**config.mk**
```make
export PLATFORM = ihp-sg13g2
export DESIGN_NAME = bus_grant_arbiter_flat
export DESIGN_NICKNAME = d
export VERILOG_FILES = /design/src/rtl/bus_grant_arbiter_if.sv /design/src/rtl/bus_grant_arbiter.sv /design/src/flat_wrapper.sv
export SDC_FILE = /design/constraint.sdc
export NUM_CORES = 1
export LEC_CHECK = 0
export BUFFER_PORTS_ARGS = -buffer_cell sg13g2_buf_4
export CAP_MARGIN = 25
export CORE_MARGIN = 35
export CORE_UTILIZATION = 45
export CTS_BUF_LIST = sg13g2_buf_2 sg13g2_buf_4 sg13g2_buf_8
export DETAILED_ROUTE_END_ITERATION = 8
export GPL_TIMING_DRIVEN = 0
export SYNTH_ARGS = -nofsm -noshare
export SYNTH_HDL_FRONTEND = slang
export SYNTH_SLANG_ARGS = --single-unit
```
**constraint.sdc**
```tcl
create_clock -name clk -period 6.9 [get_ports clk]
set_input_delay 1.38 -clock clk [delete_from_list [all_inputs] [get_ports clk]]
set_output_delay 1.38 -clock clk [all_outputs]
set_load 0.05 [all_outputs]
```
**src/rtl/bus_grant_arbiter_if.sv**
```systemverilog
// Request/grant bundle between bus sources and the round-robin arbiter.
interface bus_grant_arbiter_if #(
  parameter int N = 32
);
  logic [N-1:0] req;
  logic         done;
  logic [N-1:0] grant;
  logic         busy;
  logic         timeout;

  modport master (
    output req,
    output done,
    input  grant,
    input  busy,
    input  timeout
  );

  modport slave (
    input  req,
    input  done,
    output grant,
    output busy,
    output timeout
  );
endinterface

```
**src/rtl/bus_grant_arbiter.sv**
```systemverilog
// Round-robin bus arbiter: registered grant that is always all-zero or one-hot,
// held until done, request drop, or MAX_HOLD expiry, with one turnaround cycle.
module bus_grant_arbiter #(
  parameter int N        = 32,
  parameter int MAX_HOLD = 16
) (
  input  logic                clk,
  input  logic                clr,
  bus_grant_arbiter_if.slave  bus
);
  localparam int PW = $clog2(N);
  localparam int CW = $clog2(MAX_HOLD);

  typedef enum logic [1:0] {
    IDLE  = 2'd0,
    GRANT = 2'd1,
    GAP   = 2'd2
  } state_t;

  state_t          state_q;
  logic [PW-1:0]   last_q;
  logic [CW-1:0]   cnt_q;
  logic [N-1:0]    grant_q;
  logic            busy_q;
  logic            timeout_q;

  logic [PW-1:0]   winner_s;
  logic            found_s;
  logic            rel_norm_s;
  logic            expire_s;

  // First set request at or above last+1, wrapping modulo N; MSB flags a hit.
  function automatic logic [PW:0] rr_pick(input logic [N-1:0] r, input logic [PW-1:0] last);
    logic          found;
    logic [PW-1:0] win;
    logic [PW-1:0] idx_v;
    found = 1'b0;
    win   = {PW{1'b0}};
    for (int i = 0; i < N; i++) begin
      idx_v = PW'((int'(last) + 1 + i) % N);
      if (r[idx_v] && !found) begin
        found = 1'b1;
        win   = idx_v;
      end else begin
        win   = win;
      end
    end
    return {found, win};
  endfunction

  // Winner search and release conditions for the current owner.
  always_comb begin
    {found_s, winner_s} = rr_pick(bus.req, last_q);
    rel_norm_s          = bus.done | ~bus.req[last_q];
    expire_s            = (cnt_q == CW'(MAX_HOLD - 1));
  end

  // Arbiter FSM with registered grant, busy and timeout.
  always_ff @(posedge clk or posedge clr) begin
    if (clr) begin
      state_q   <= IDLE;
      last_q    <= PW'(N - 1);
      cnt_q     <= {CW{1'b0}};
      grant_q   <= {N{1'b0}};
      busy_q    <= 1'b0;
      timeout_q <= 1'b0;
    end else begin
      timeout_q <= 1'b0;
      case (state_q)
        IDLE: begin
          if (found_s) begin
            grant_q <= {{(N-1){1'b0}}, 1'b1} << winner_s;
            busy_q  <= 1'b1;
            last_q  <= winner_s;
            cnt_q   <= {CW{1'b0}};
            state_q <= GRANT;
          end else begin
            grant_q <= {N{1'b0}};
            busy_q  <= 1'b0;
          end
        end
        GRANT: begin
          if (rel_norm_s || expire_s) begin
            grant_q   <= {N{1'b0}};
            busy_q    <= 1'b0;
            // Expiry only reports a timeout when it is the sole reason to release.
            timeout_q <= ~rel_norm_s;
            state_q   <= GAP;
          end else begin
            cnt_q <= cnt_q + CW'(1);
          end
        end
        GAP: begin
          grant_q <= {N{1'b0}};
          busy_q  <= 1'b0;
          state_q <= IDLE;
        end
        default: begin
          grant_q <= {N{1'b0}};
          busy_q  <= 1'b0;
          state_q <= IDLE;
        end
      endcase
    end
  end

  assign bus.grant   = grant_q;
  assign bus.busy    = busy_q;
  assign bus.timeout = timeout_q;
endmodule
```
**src/flat_wrapper.sv**
```systemverilog
// flat-port wrapper written by rule: the top's interface ports become plain ports
module bus_grant_arbiter_flat 
#(
  parameter int N        = 32,
  parameter int MAX_HOLD = 16
)
  (clk, clr, bus_req, bus_done, bus_grant, bus_busy, bus_timeout);
  bus_grant_arbiter_if #(.N(N)) bus_i ();
  input  logic clk;
  input  logic clr;
  input wire logic [$bits(bus_i.req)-1:0] bus_req;
  input wire logic [$bits(bus_i.done)-1:0] bus_done;
  output wire logic [$bits(bus_i.grant)-1:0] bus_grant;
  output wire logic [$bits(bus_i.busy)-1:0] bus_busy;
  output wire logic [$bits(bus_i.timeout)-1:0] bus_timeout;
  assign bus_i.req = bus_req;
  assign bus_i.done = bus_done;
  assign bus_grant = bus_i.grant;
  assign bus_busy = bus_i.busy;
  assign bus_timeout = bus_i.timeout;
  bus_grant_arbiter #(.N(N), .MAX_HOLD(MAX_HOLD)) u_core (.clk(clk), .clr(clr), .bus(bus_i));
endmodule
```
Word level (Yosys, flattened, before mapping)
Cells that the tools add are included.
- add/sub/neg operators: 33
- $lt $le $gt $ge: 33
- eq/ne operators: 5
- shift-type cells: 1
- mux-type cells: 144
- bitwise operators: 3
- reductions and logical operators: 68
- operators by type and width (operator ; number):
    < comparator 5 x 6 -> 1 bit, second input constant ; 33
    binary-select mux 1 bit (select 5 bit) ; 33
    2-to-1 mux 5 bit ; 32
    adder 5 bit, second input constant ; 16
    2-to-1 mux 1 bit ; 69
    2-to-1 mux 32 bit ; 2
    case mux 32 bit (2 select lines) ; 1
    adder 5 x 4 -> 5 bit, second input constant ; 8
    left shift 1 x 5 -> 32 bit, first input constant ; 1
    logical AND 1 bit ; 31
    zero test 1 bit ; 31
    adder 5 x 3 -> 5 bit, second input constant ; 4
    adder 5 x 1 -> 5 bit, second input constant ; 2
    adder 5 x 2 -> 5 bit, second input constant ; 2
    2-to-1 mux 4 bit ; 2
    case mux 4 bit (2 select lines) ; 1
    adder 4 x 1 -> 4 bit, second input constant ; 1
    == test 4 bit, second input constant ; 1
    2-to-1 mux 2 bit ; 2
    != test 2 x 1 -> 1 bit, second input constant ; 2
    case mux 2 bit (2 select lines) ; 1
    AND reduction 2 bit ; 2
    AND reduction 3 bit ; 1
    == test 2 x 1 -> 1 bit, second input constant ; 1
    7 further kinds ; 8
- flip-flop bits (word level): 45
- output and inout port bits: 34

Logic depth before layout (Yosys ltp)
Gate-level depths: netlist (run 1).
- depth in word-level cells: 100
- gate-level depth with buffers: 22

Least setup slack after synthesis (run 1)
No wires, ideal clock.
- path kind: input port to flip-flop
- from: input bus_req[21]
- to: register u_core.grant_q[29], in the netlist u_core.bus.grant[29]
- library setup time: 0.129 ns
- arrival: 3.552 ns
- data required time: 6.771 ns
- slack: 3.219 ns
- stages: 17
- cell sequence: buf_1 -> mux2_1 -> mux4_1 -> buf_1 -> mux4_1 -> buf_2 -> or2_1 -> nor3_1 -> and3_1 -> buf_4 -> a21o_2 -> a21oi_1 -> or2_1 -> a221oi_1 -> or4_2 -> nand3_1 -> o21ai_1
- cells in the longest elaborated chain, start to end: 99
- elaborated cells on any way between the ends: 199
- ends and longest elaborated chain (element ; line ; source):
    start: declaration ; flat_wrapper.sv:11 ; input wire logic [$bits(bus_i.req)-1:0] bus_req;
    binary-select mux 1 bit (select 5 bit) ; bus_grant_arbiter.sv:41 ; if (r[idx_v] && !found) begin
    2-to-1 mux 1 bit (implied by the code) ; bus_grant_arbiter.sv:41 ;
    2-to-1 mux 1 bit ; bus_grant_arbiter.sv:41 ;
    zero test 1 bit ; bus_grant_arbiter.sv:41 ;
    logical AND 1 bit ; bus_grant_arbiter.sv:41 ;
    2-to-1 mux 1 bit ; bus_grant_arbiter.sv:41 ;
    zero test 1 bit ; bus_grant_arbiter.sv:41 ;
    logical AND 1 bit ; bus_grant_arbiter.sv:41 ;
    [... 83 more ...] ; -- ;
    logical AND 1 bit ; bus_grant_arbiter.sv:41 ;
    2-to-1 mux 1 bit ; bus_grant_arbiter.sv:41 ;
    zero test 1 bit ; bus_grant_arbiter.sv:41 ;
    logical AND 1 bit ; bus_grant_arbiter.sv:41 ;
    2-to-1 mux 5 bit ; bus_grant_arbiter.sv:41 ;
    left shift 1 x 5 -> 32 bit ; bus_grant_arbiter.sv:72 ; grant_q <= {{(N-1){1'b0}}, 1'b1} << winner_s;
    2-to-1 mux 32 bit ; bus_grant_arbiter.sv:71 ; if (found_s) begin
    case mux 32 bit (2 select lines) ; bus_grant_arbiter.sv:69 ; case (state_q)
    end signal: assignment ; bus_grant_arbiter.sv:72 ;
    end signal: assignment ; bus_grant_arbiter.sv:78 ; grant_q <= {N{1'b0}};
    end signal: assignment ; bus_grant_arbiter.sv:84 ; grant_q <= {N{1'b0}};
    end: declaration ; bus_grant_arbiter.sv:23 ; logic [N-1:0] grant_q;
Several ways; a longest one is shown, not always the timed one. The select of a mux whose other input is x is not followed.
A chain may end at the register's enable or synchronous reset.

Worst setup path after layout (run 1)
- from: register u_core.last_q[1]
- to: register u_core.grant_q[27], in the netlist u_core.bus.grant[27]
- cells in the longest elaborated chain, start to end: 100
- elaborated cells on any way between the ends: 231
- ends and longest elaborated chain (element ; line ; source):
    start: declaration ; bus_grant_arbiter.sv:21 ; logic [PW-1:0] last_q;
    start signal: assignment ; bus_grant_arbiter.sv:62 ; last_q <= PW'(N - 1);
    start signal: assignment ; bus_grant_arbiter.sv:74 ; last_q <= winner_s;
    parallel branches: the longest is 100 deep, another holds adder 5 x 1 -> 5 bit ; -- ;
Parallel ways; which one is timed is not known. The select of a mux whose other input is x is not followed.

==> results.cfg, run 1 <==
[cts]
h-tree-depth = 3
cts_buffer_depth = 2
clk_latency_ns = 0.17
cts_tree = built
hold_buffers = 0
cts.sink_count = 45
cts_setup_buffers = 0
cts_buffers = 9
clk_pin_slew_worst_paths_ns = 0.03
cts_root_buffer = buf_8
cts_resized = 0

[min_path]
hold_class = reg -> reg

[setup_path]
start_kind = flip-flop
crit_required_ns = 6.93
arrival_ns = 4.95
critical_path_class = reg -> reg
cp_max_fo = 8
cp-end-kind = flip-flop

[sta]
slew-limit-headroom_pct = 82.3
setup_viol = 0
fin_skew_ns = 0.00448
hold_ws_ns = 0.282
timing.fmax_mhz = 204
hold_violations = 0
tightestPinTransition_ns = 0.445
rsz0062_at_grt = false
drv_fanout = 0
min_period_ns = 4.91
drv_slew = 0
timing.final.crit_share_pct = 71.2
tns_ns = 0

[die]
die_w_microns = 250
tapCellCount = 0
io_pins = 69
die_area_sq_um = 62500
rows = 46
core_sq_um = 31200
die_y_microns = 250
initial_core_util_pct = 46.7

[cells_and_area]
seq_area_sq_um = 2200
drive_gt1_share_pct = 12.8
syn_to_final_growth_pct = 9.94
nNetsFinal = 1238
antenna_cells = 0
multi_input_area_sq_um = 10600
fillers = 1901

[routing]
drt_iter0_markers = 910
routed_wl_microns = 47300
via_count = 9352
ant_nets = 0
via_per_inst = 7.77
routedWlPerCell_microns = 39.3
route.detailed.drc = 0
dr.pass1.iters = 5

[placement]
dpl.hpwl_microns = 39500
io_buffers = 50
gp_congestion = 0.547

[global_routing]
grt_pass1_wl_microns = 69600
grt_max_degree = 9
antenna_found_initial = 0
gr-total-overflow = 0
globalRouteTotalUtil_pct = 9.82
grt_pass1_vias = 9129

[yosys]
seq_area_frac_synth_pct = 15.1
ys_warn_count = 1
synth_cells = 1074
syn_area_sq_um = 14600
syn_area_per_cell_sq_um = 13.6
synth_nets = 1109
synth_cell_types = 41
synth_seq_cells = 45

[outcome]
status = completed

[job]
drv_cap = 0
worst paths after layout:
path,start,to,slack (ns),depth (start not counted)
worst max-delay path,u_core.last_q[1]$_DFFE_PP1P_,u_core.bus.grant[27]$_DFFE_PP0P_,1.99,25
worst min-delay path,u_core.bus.grant[8]$_DFFE_PP0P_,u_core.bus.grant[8]$_DFFE_PP0P_,0.28,2
worst max register to register,u_core.last_q[1]$_DFFE_PP1P_,u_core.bus.grant[27]$_DFFE_PP0P_,1.99,25
worst min register to register,u_core.bus.grant[8]$_DFFE_PP0P_,u_core.bus.grant[8]$_DFFE_PP0P_,0.28,2
max in group asynchronous,clr,u_core.bus.grant[10]$_DFFE_PP0P_,4.52,6
min in group asynchronous,clr,u_core.last_q[3]$_DFFE_PP1P_,1.60,3
layer usage:
metal / GRT usage (%) / wire [microns] / vias up
Metal3: 16.6 / 22100 / 612
Metal1: - / - / 4234
Metal4: 1.23 / 5400 / 36
Metal5: 0 / 291 / -
Metal2: 22.1 / 19500 / 4470
cell usage after synthesis, drive strengths merged:
| library cell | n | area share [%] |
|---|---|---|
| nand2b | 27 | 1.7 |
| nand3 | 48 | 3.0 |
| o21ai | 100 | 6.2 |
| xor2 | 7 | 0.70 |
| a22oi | 45 | 3.4 |
| a21oi | 50 | 3.2 |
| or3 | 7 | 0.61 |
| dfrbpq | 45 | 15 |
| a221oi | 45 | 4.5 |
| nand2 | 89 | 4.6 |
| a21o | 23 | 2.0 |
| nand3b | 14 | 1.2 |
| nor2b | 25 | 1.6 |
| or2 | 19 | 1.2 |
| and2 | 46 | 2.9 |
| nor3 | 24 | 1.7 |
| buf | 132 | 11 |
| mux4 | 45 | 12 |
| and3 | 15 | 1.3 |
| nor4 | 12 | 1.2 |
| nand4 | 9 | 0.67 |
| mux2 | 93 | 12 |
| and4 | 9 | 0.90 |
| nor2 | 77 | 3.9 |
| xnor2 | 21 | 2.1 |
| or4 | 8 | 0.81 |
| inv | 39 | 1.5 |
through the flow:
stage,setup WS (ns),instances,instance area (sq um),utilization (%)
3_3_place_gp,2.63,1124,15300,49.0
2_1_floorplan,3.22,1074,14600,-
6_report,1.99,1204,16000,51.3
3_5_place_dp,2.11,1192,15800,50.6
4_1_cts,2.09,1204,16000,51.3
5_1_grt,1.71,1204,16000,51.3
placed cells by master (no fill, tap or decap), drive strengths merged, types with 8 or more instances in the layout:
cell and instances:
nor2b 25, a22oi 45, mux4 45, o21ai 100, and2 46, nor4 12
and3 15, inv 42, buf 259, xnor2 21, nand2b 27, a21oi 50
nand4 9, or4 8, nor3 24, mux2 93, a221oi 45, and4 9
nand2 89, a21o 23, dfrbpq 45, nand3 48, nand3b 14, nor2 77
or2 19
flip-flops by register name, summed over array words and instances, names as in the netlist:
register,count
u_core.bus.grant,32
u_core.last_q,5
u_core.cnt_q,4
u_core.state_q,2
u_core.bus.busy,1
u_core.bus.timeout,1
critical path, stage by stage (launching register included):
cell and delay, ns:
dfrbpq_1 0.22, buf_16 0.09, buf_1 0.30, buf_8 0.17, buf_1 0.26, buf_4 0.19, buf_1 0.20, buf_4 0.17
buf_1 0.25, buf_4 0.20, buf_1 0.25, nor3_1 0.10, nor4_1 0.25, mux2_1 0.19, a221oi_1 0.10, buf_1 0.18
and4_1 0.15, nand2_2 0.09, buf_8 0.10, buf_1 0.19, nor2_1 0.08, a22oi_1 0.09, nand3_1 0.17, nor4_2 0.34
nand3_1 0.29, o21ai_1 0.15
final cells by class:
class                   instances  share of cell area, %
repair buffers                118                   7.61
plain buffers                 132                   9.85
flip-flops and latches         45                   13.8
clock inverters                 3                  0.102
clock buffers                   9                   1.33
inverters                      39                   1.40
multi-input cells             858                   65.9
cells by family (layout without fill, tap and decap cells):
family | after synthesis | after routing | synth area share [%]
flip-flops | 45 | 45 | 15.1
buffers and inverters | 171 | 301 | 12.4
XOR/XNOR | 28 | 28 | 2.79
multiplexers | 138 | 138 | 23.3
AND/OR/NAND/NOR | 429 | 429 | 27.1
AO/OA/AOI/OAI | 263 | 263 | 19.2
Power of run 1 is left out: the tool's default activity adds up to more than one toggle a clock period on the data nets, which glitch-free logic cannot reach.
==> inputs of run 2 (changes only) <==
==> constraint.sdc (replaced) <==
create_clock -name clk -period 4.4 [get_ports clk]
set_input_delay 0.88 -clock clk [delete_from_list [all_inputs] [get_ports clk]]
set_output_delay 0.88 -clock clk [all_outputs]
set_load 0.05 [all_outputs]
==> run 2 against run 1 <==
  * Non-clock buffer count grew 12
  * Critical path depth shrank 1
  * Cell area up 0.94%
  * Register-to-register slack worse by 1.8 ns
  * Highest routed layer unchanged
  * Clock-buffer cell count did not move
  * Global-route usage barely moved
  * Critical path type unchanged
  * Worst hold slack hardly changed
  * Flip-flop and latch count did not move
==> results.cfg, run 2 (synthesis results as in run 1) <==
[outcome]
status = completed

[min_path]
hold_class = reg -> reg
hold_start = u_core.bus.grant[8]$_DFFE_PP0P_

[cts]
cts_root_buffer = buf_8
h-tree-depth = 3
cts_buffers = 9
hold_buffers = 0
cts.sink_count = 45
clk_pin_slew_worst_paths_ns = 0.03
clk_latency_ns = 0.17
cts_buffer_depth = 2
cts_tree = built

[sta]
hold_violations = 0
min_period_ns = 4.18
rsz0062_at_grt = false
drv_slew = 0
slew-limit-headroom_pct = 82.0
setup_viol = 0
drv_fanout = 0
tns_ns = 0
timing.final.crit_share_pct = 95.1
timing.fmax_mhz = 239
fin_skew_ns = 0.00345
tightestPinTransition_ns = 0.451

[cells_and_area]
final_cell_mix = buf_1 (123), o21ai_1 (100), mux2_1 (93)
layout_commonest_cell = buf_1
design_area_sq_um = 16200
syn_to_final_growth_pct = 11.0
largest_reg_flops = 32
antenna_cells = 0
nNetsFinal = 1250
drive_gt1_share_pct = 14.1
fillers = 1895
instances_no_fill = 1216

[routing]
via_per_inst = 7.78
drt_iter0_markers = 899
route.detailed.drc = 0
routedWlPerCell_microns = 39.1
dr.pass1.iters = 5
wl_metal2_microns = 19500
ant_nets = 0
via_count = 9455
metal4_length_microns = 5470
routed_wl_microns = 47500
wl_metal3_microns = 22300

[die]
die_y_microns = 250
core_sq_um = 31200
io_pins = 69
tapCellCount = 0
initial_core_util_pct = 46.7
die_area_sq_um = 62500
die_w_microns = 250
rows = 46

[placement]
dpl.hpwl_microns = 39500
io_buffers = 50
post_dp_cell_area_sq_um = 15800
gp_congestion = 0.547
dp_cells = 1192

[global_routing]
gr-total-overflow = 0
grt_pass1_vias = 9139
grt_max_degree = 9
globalRouteTotalUtil_pct = 9.82
grt_pass1_wl_microns = 69600
antenna_found_initial = 0

[job]
drv_cap = 0

[setup_path]
crit_required_ns = 4.43
r2r-start = u_core.last_q[1]$_DFFE_PP1P_
critical_path_class = reg -> reg
startpoint = u_core.last_q[1]$_DFFE_PP1P_
arrival_ns = 4.22
start_kind = flip-flop
cp_max_fo = 8
reg2reg_slack_ns = 0.22
cp-end-kind = flip-flop
-- run 2: cell count changes in the layout (fill, tap and decap cells not counted), sizes merged --
cell	change
buf	+12
-- run 2: worst max-delay path, cell delays in order, from the launching register on --
cell	delay, ns
dfrbpq_1	0.22
buf_16	0.09
buf_2	0.19
buf_16	0.13
buf_1	0.27
buf_8	0.16
buf_2	0.18
buf_4	0.16
buf_1	0.19
nand2b_1	0.12
nand3_1	0.09
a221oi_1	0.24
buf_1	0.18
a221oi_1	0.20
or3_1	0.23
nor4_2	0.19
a21oi_2	0.09
o21ai_1	0.24
nor4_1	0.11
nor2_1	0.07
nand3b_1	0.09
buf_8	0.08
buf_1	0.18
nand2_2	0.19
o21ai_1	0.16
-- run 2: through the flow --
stage	hold WS [ns]	utilization, %	setup WS [ns]
floorplan	0.271	-	1.22
global placement	0.275	49.0	0.631
detailed placement	0.278	50.6	-0.394
CTS	0.287	51.4	0.00211
global route	0.300	51.8	0.0114
finish	0.282	51.8	0.217
-- run 2: path summary, 6_finish.rpt --
path / cells after the start / end
max reg2reg: 24 / u_core.bus.grant[18]$_DFFE_PP0P_
min reg2reg: 2 / u_core.bus.grant[8]$_DFFE_PP0P_
max in group asynchronous: 6 / u_core.bus.grant[8]$_DFFE_PP0P_
max: 24 / u_core.bus.grant[18]$_DFFE_PP0P_
min: 2 / u_core.bus.grant[8]$_DFFE_PP0P_
min in group asynchronous: 3 / u_core.last_q[3]$_DFFE_PP1P_
-- run 2: area by class of cell --
cell class                 instances  area [sq um]  area share, %
clock buffer                       9           212           1.31
inverter                          39           225           1.39
sequential                        45          2200           13.6
buffer                           132          1580           9.76
clock inverter                     3          16.3          0.101
timing repair buffer             130          1360           8.40
multi-input combinational        858         10600           65.4
-- run 2: routing by layer --
| metal | vias to the layer above | GRT usage (%) | share of wire (%) |
|---|---|---|---|
| Metal5 | - | 0 | 0.41 |
| Metal4 | 30 | 1.23 | 12 |
| Metal3 | 655 | 16.6 | 47 |
| Metal2 | 4511 | 22.2 | 41 |
| Metal1 | 4259 | - | - |
-- run 2: what timing repair did --
item	CTS	global route
gates resized for setup	4	8
setup buffers	2	10
hold endpoints to repair	0	0
pin swaps	3	7
setup endpoints to repair	34	41
Power of run 2 is left out for the same reason.
==> inputs of run 3 (changes only) <==
--- a/config.mk
+++ b/config.mk
@@ -10,7 +10,9 @@
 export CORE_MARGIN = 35
 export CORE_UTILIZATION = 45
 export CTS_BUF_LIST = sg13g2_buf_2 sg13g2_buf_4 sg13g2_buf_8
+export CTS_CLUSTER_SIZE = 6
 export DETAILED_ROUTE_END_ITERATION = 8
+export GPL_ROUTABILITY_DRIVEN = 0
 export GPL_TIMING_DRIVEN = 0
 export SYNTH_ARGS = -nofsm -noshare
 export SYNTH_HDL_FRONTEND = slang
==> constraint.sdc (replaced) <==
create_clock -name clk -period 3.6 [get_ports clk]
set_input_delay 0.72 -clock clk [delete_from_list [all_inputs] [get_ports clk]]
set_output_delay 0.72 -clock clk [all_outputs]
set_load 0.05 [all_outputs]
==> run 3 against run 2 <==
  * Via count rose by 3.0%
  * Sequential share of layout area is 0.58 points lower
  * Setup slack got worse by 0.099 ns
  * Register-to-register slack worse by 0.099 ns
==> results.cfg, run 3 (synthesis results as in run 1) <==
[sta]
timing.final.crit_share_pct = 96.7
slew-limit-headroom_pct = 84.7
setup_ws_ns = 0.119
timing.fmax_mhz = 287
tightestPinTransition_ns = 0.383
drv_fanout = 0
min_period_ns = 3.48
drv_slew = 0
fin_skew_ns = 0.00423
hold_violations = 0
setup_viol = 0

[die]
core_sq_um = 31200
die_area_sq_um = 62500
die_w_microns = 250
rows = 46
tapCellCount = 0
io_pins = 69
initial_core_util_pct = 46.7
die_y_microns = 250

[cells_and_area]
final_cell_mix = buf_1 (134), buf_4 (101), o21ai_1 (100)
largest_reg_flops = 32
design_area_sq_um = 16900
drive_gt1_share_pct = 17.9
antenna_cells = 0
instances_no_fill = 1272
nNetsFinal = 1306
layout_commonest_cell = buf_1
syn_to_final_growth_pct = 16.0

[routing]
route.detailed.drc = 0
via_count = 9743
ant_nets = 0
dr.pass1.iters = 5
drt_iter0_markers = 919
routedWlPerCell_microns = 38.5
via_per_inst = 7.66
routed_wl_microns = 48900

[setup_path]
critical_path_class = reg -> reg
cp_max_fo = 8
cp-end-kind = flip-flop
critical_path.max_stage_delay_ns = 0.31
cp_cell_sequence = buf_8 -> inv_2 -> buf_4 -> buf_1 -> buf_2 -> buf_1 -> nor2_1 -> a221oi_1 -> buf_2 -> a221oi_1 -> buf_1 -> nor4_1 -> nand3_1 -> a21o_1 -> a21oi_1 -> nor3_1 -> nor2_1 -> nand3b_1 -> buf_8 -> buf_2 -> nand2b_1 -> buf_4 -> o21ai_1
crit_required_ns = 3.65
path_buf_inv = 11
start_kind = flip-flop
critPathTopFamily = buffers and inverters
critPathSlowestCell = buf_1
startpoint = u_core.last_q[0]$_DFFE_PP1P_
r2r-start = u_core.last_q[0]$_DFFE_PP1P_
arrival_ns = 3.53
reg2reg_slack_ns = 0.12

[global_routing]
antenna_found_initial = 0
grt_max_degree = 9
grt_pass1_vias = 9300
grt_pass1_wl_microns = 70900
gr-total-overflow = 0
globalRouteTotalUtil_pct = 10.0

[job]
drv_cap = 0

[cts]
hold_buffers = 0
clk_latency_ns = 0.18
cts_buffer_depth = 2
clk_pin_slew_worst_paths_ns = 0.03
cts_root_buffer = buf_8
cts.sink_count = 45
cts_tree = built
h-tree-depth = 3
cts_buffers = 9

[placement]
dp_slack_ns = -1.19
dpl.hpwl_microns = 39500
io_buffers = 50
dp_cells = 1192
post_dp_cell_area_sq_um = 15800

[min_path]
hold_class = reg -> reg
hold_start = u_core.bus.grant[8]$_DFFE_PP0P_

[outcome]
status = completed
-- run 3: tightest hold or removal path, stage by stage (launching register included) --
cell	delay, ns
dfrbpq_1	0.18
nand2_1	0.04
o21ai_1	0.04
-- run 3: worst paths after layout --
check	to	depth (start not counted)
worst max-delay path	u_core.bus.grant[28]$_DFFE_PP0P_	23
worst min-delay path	u_core.bus.grant[8]$_DFFE_PP0P_	2
worst max register to register	u_core.bus.grant[28]$_DFFE_PP0P_	23
worst min register to register	u_core.bus.grant[8]$_DFFE_PP0P_	2
max in group asynchronous	u_core.bus.grant[8]$_DFFE_PP0P_	6
min in group asynchronous	u_core.last_q[3]$_DFFE_PP1P_	3
-- run 3: what timing repair did --
action,in CTS,in global routing
resized for setup,42,37
endpoints found under the hold margin,0,0
setup endpoints to repair,43,43
pin swaps,24,29
setup buffers,34,35
-- run 3: metal layers --
metal / global-route usage (%) / routed length [microns]
Metal2: 22.6 / 20300
Metal3: 16.7 / 22500
Metal4: 1.27 / 5770
Metal5: 0.0499 / 378
-- run 3: metrics by stage --
step / TNS, ns / hold WS [ns] / util (%)
after CTS: 0 / 0.287 / 52.8
final: 0 / 0.282 / 54.1
after detailed placement: -41.84 / 0.278 / 50.6
after global placement: -0.0273 / 0.275 / 49.0
after global routing: -0.0691 / 0.300 / 54.1
after floorplan: 0 / 0.271 / -
-- run 3: layout make-up --
cell class / count / area [sq um]
repair buffers: 187 / 2010
clock inverters: 3 / 16.3
flip-flops and latches: 45 / 2210
plain buffers: 131 / 1600
multi-input cells: 858 / 10600
fillers: 1832 / 14300
inverters: 39 / 225
clock buffers: 9 / 212
Power of run 3 is left out for the same reason.
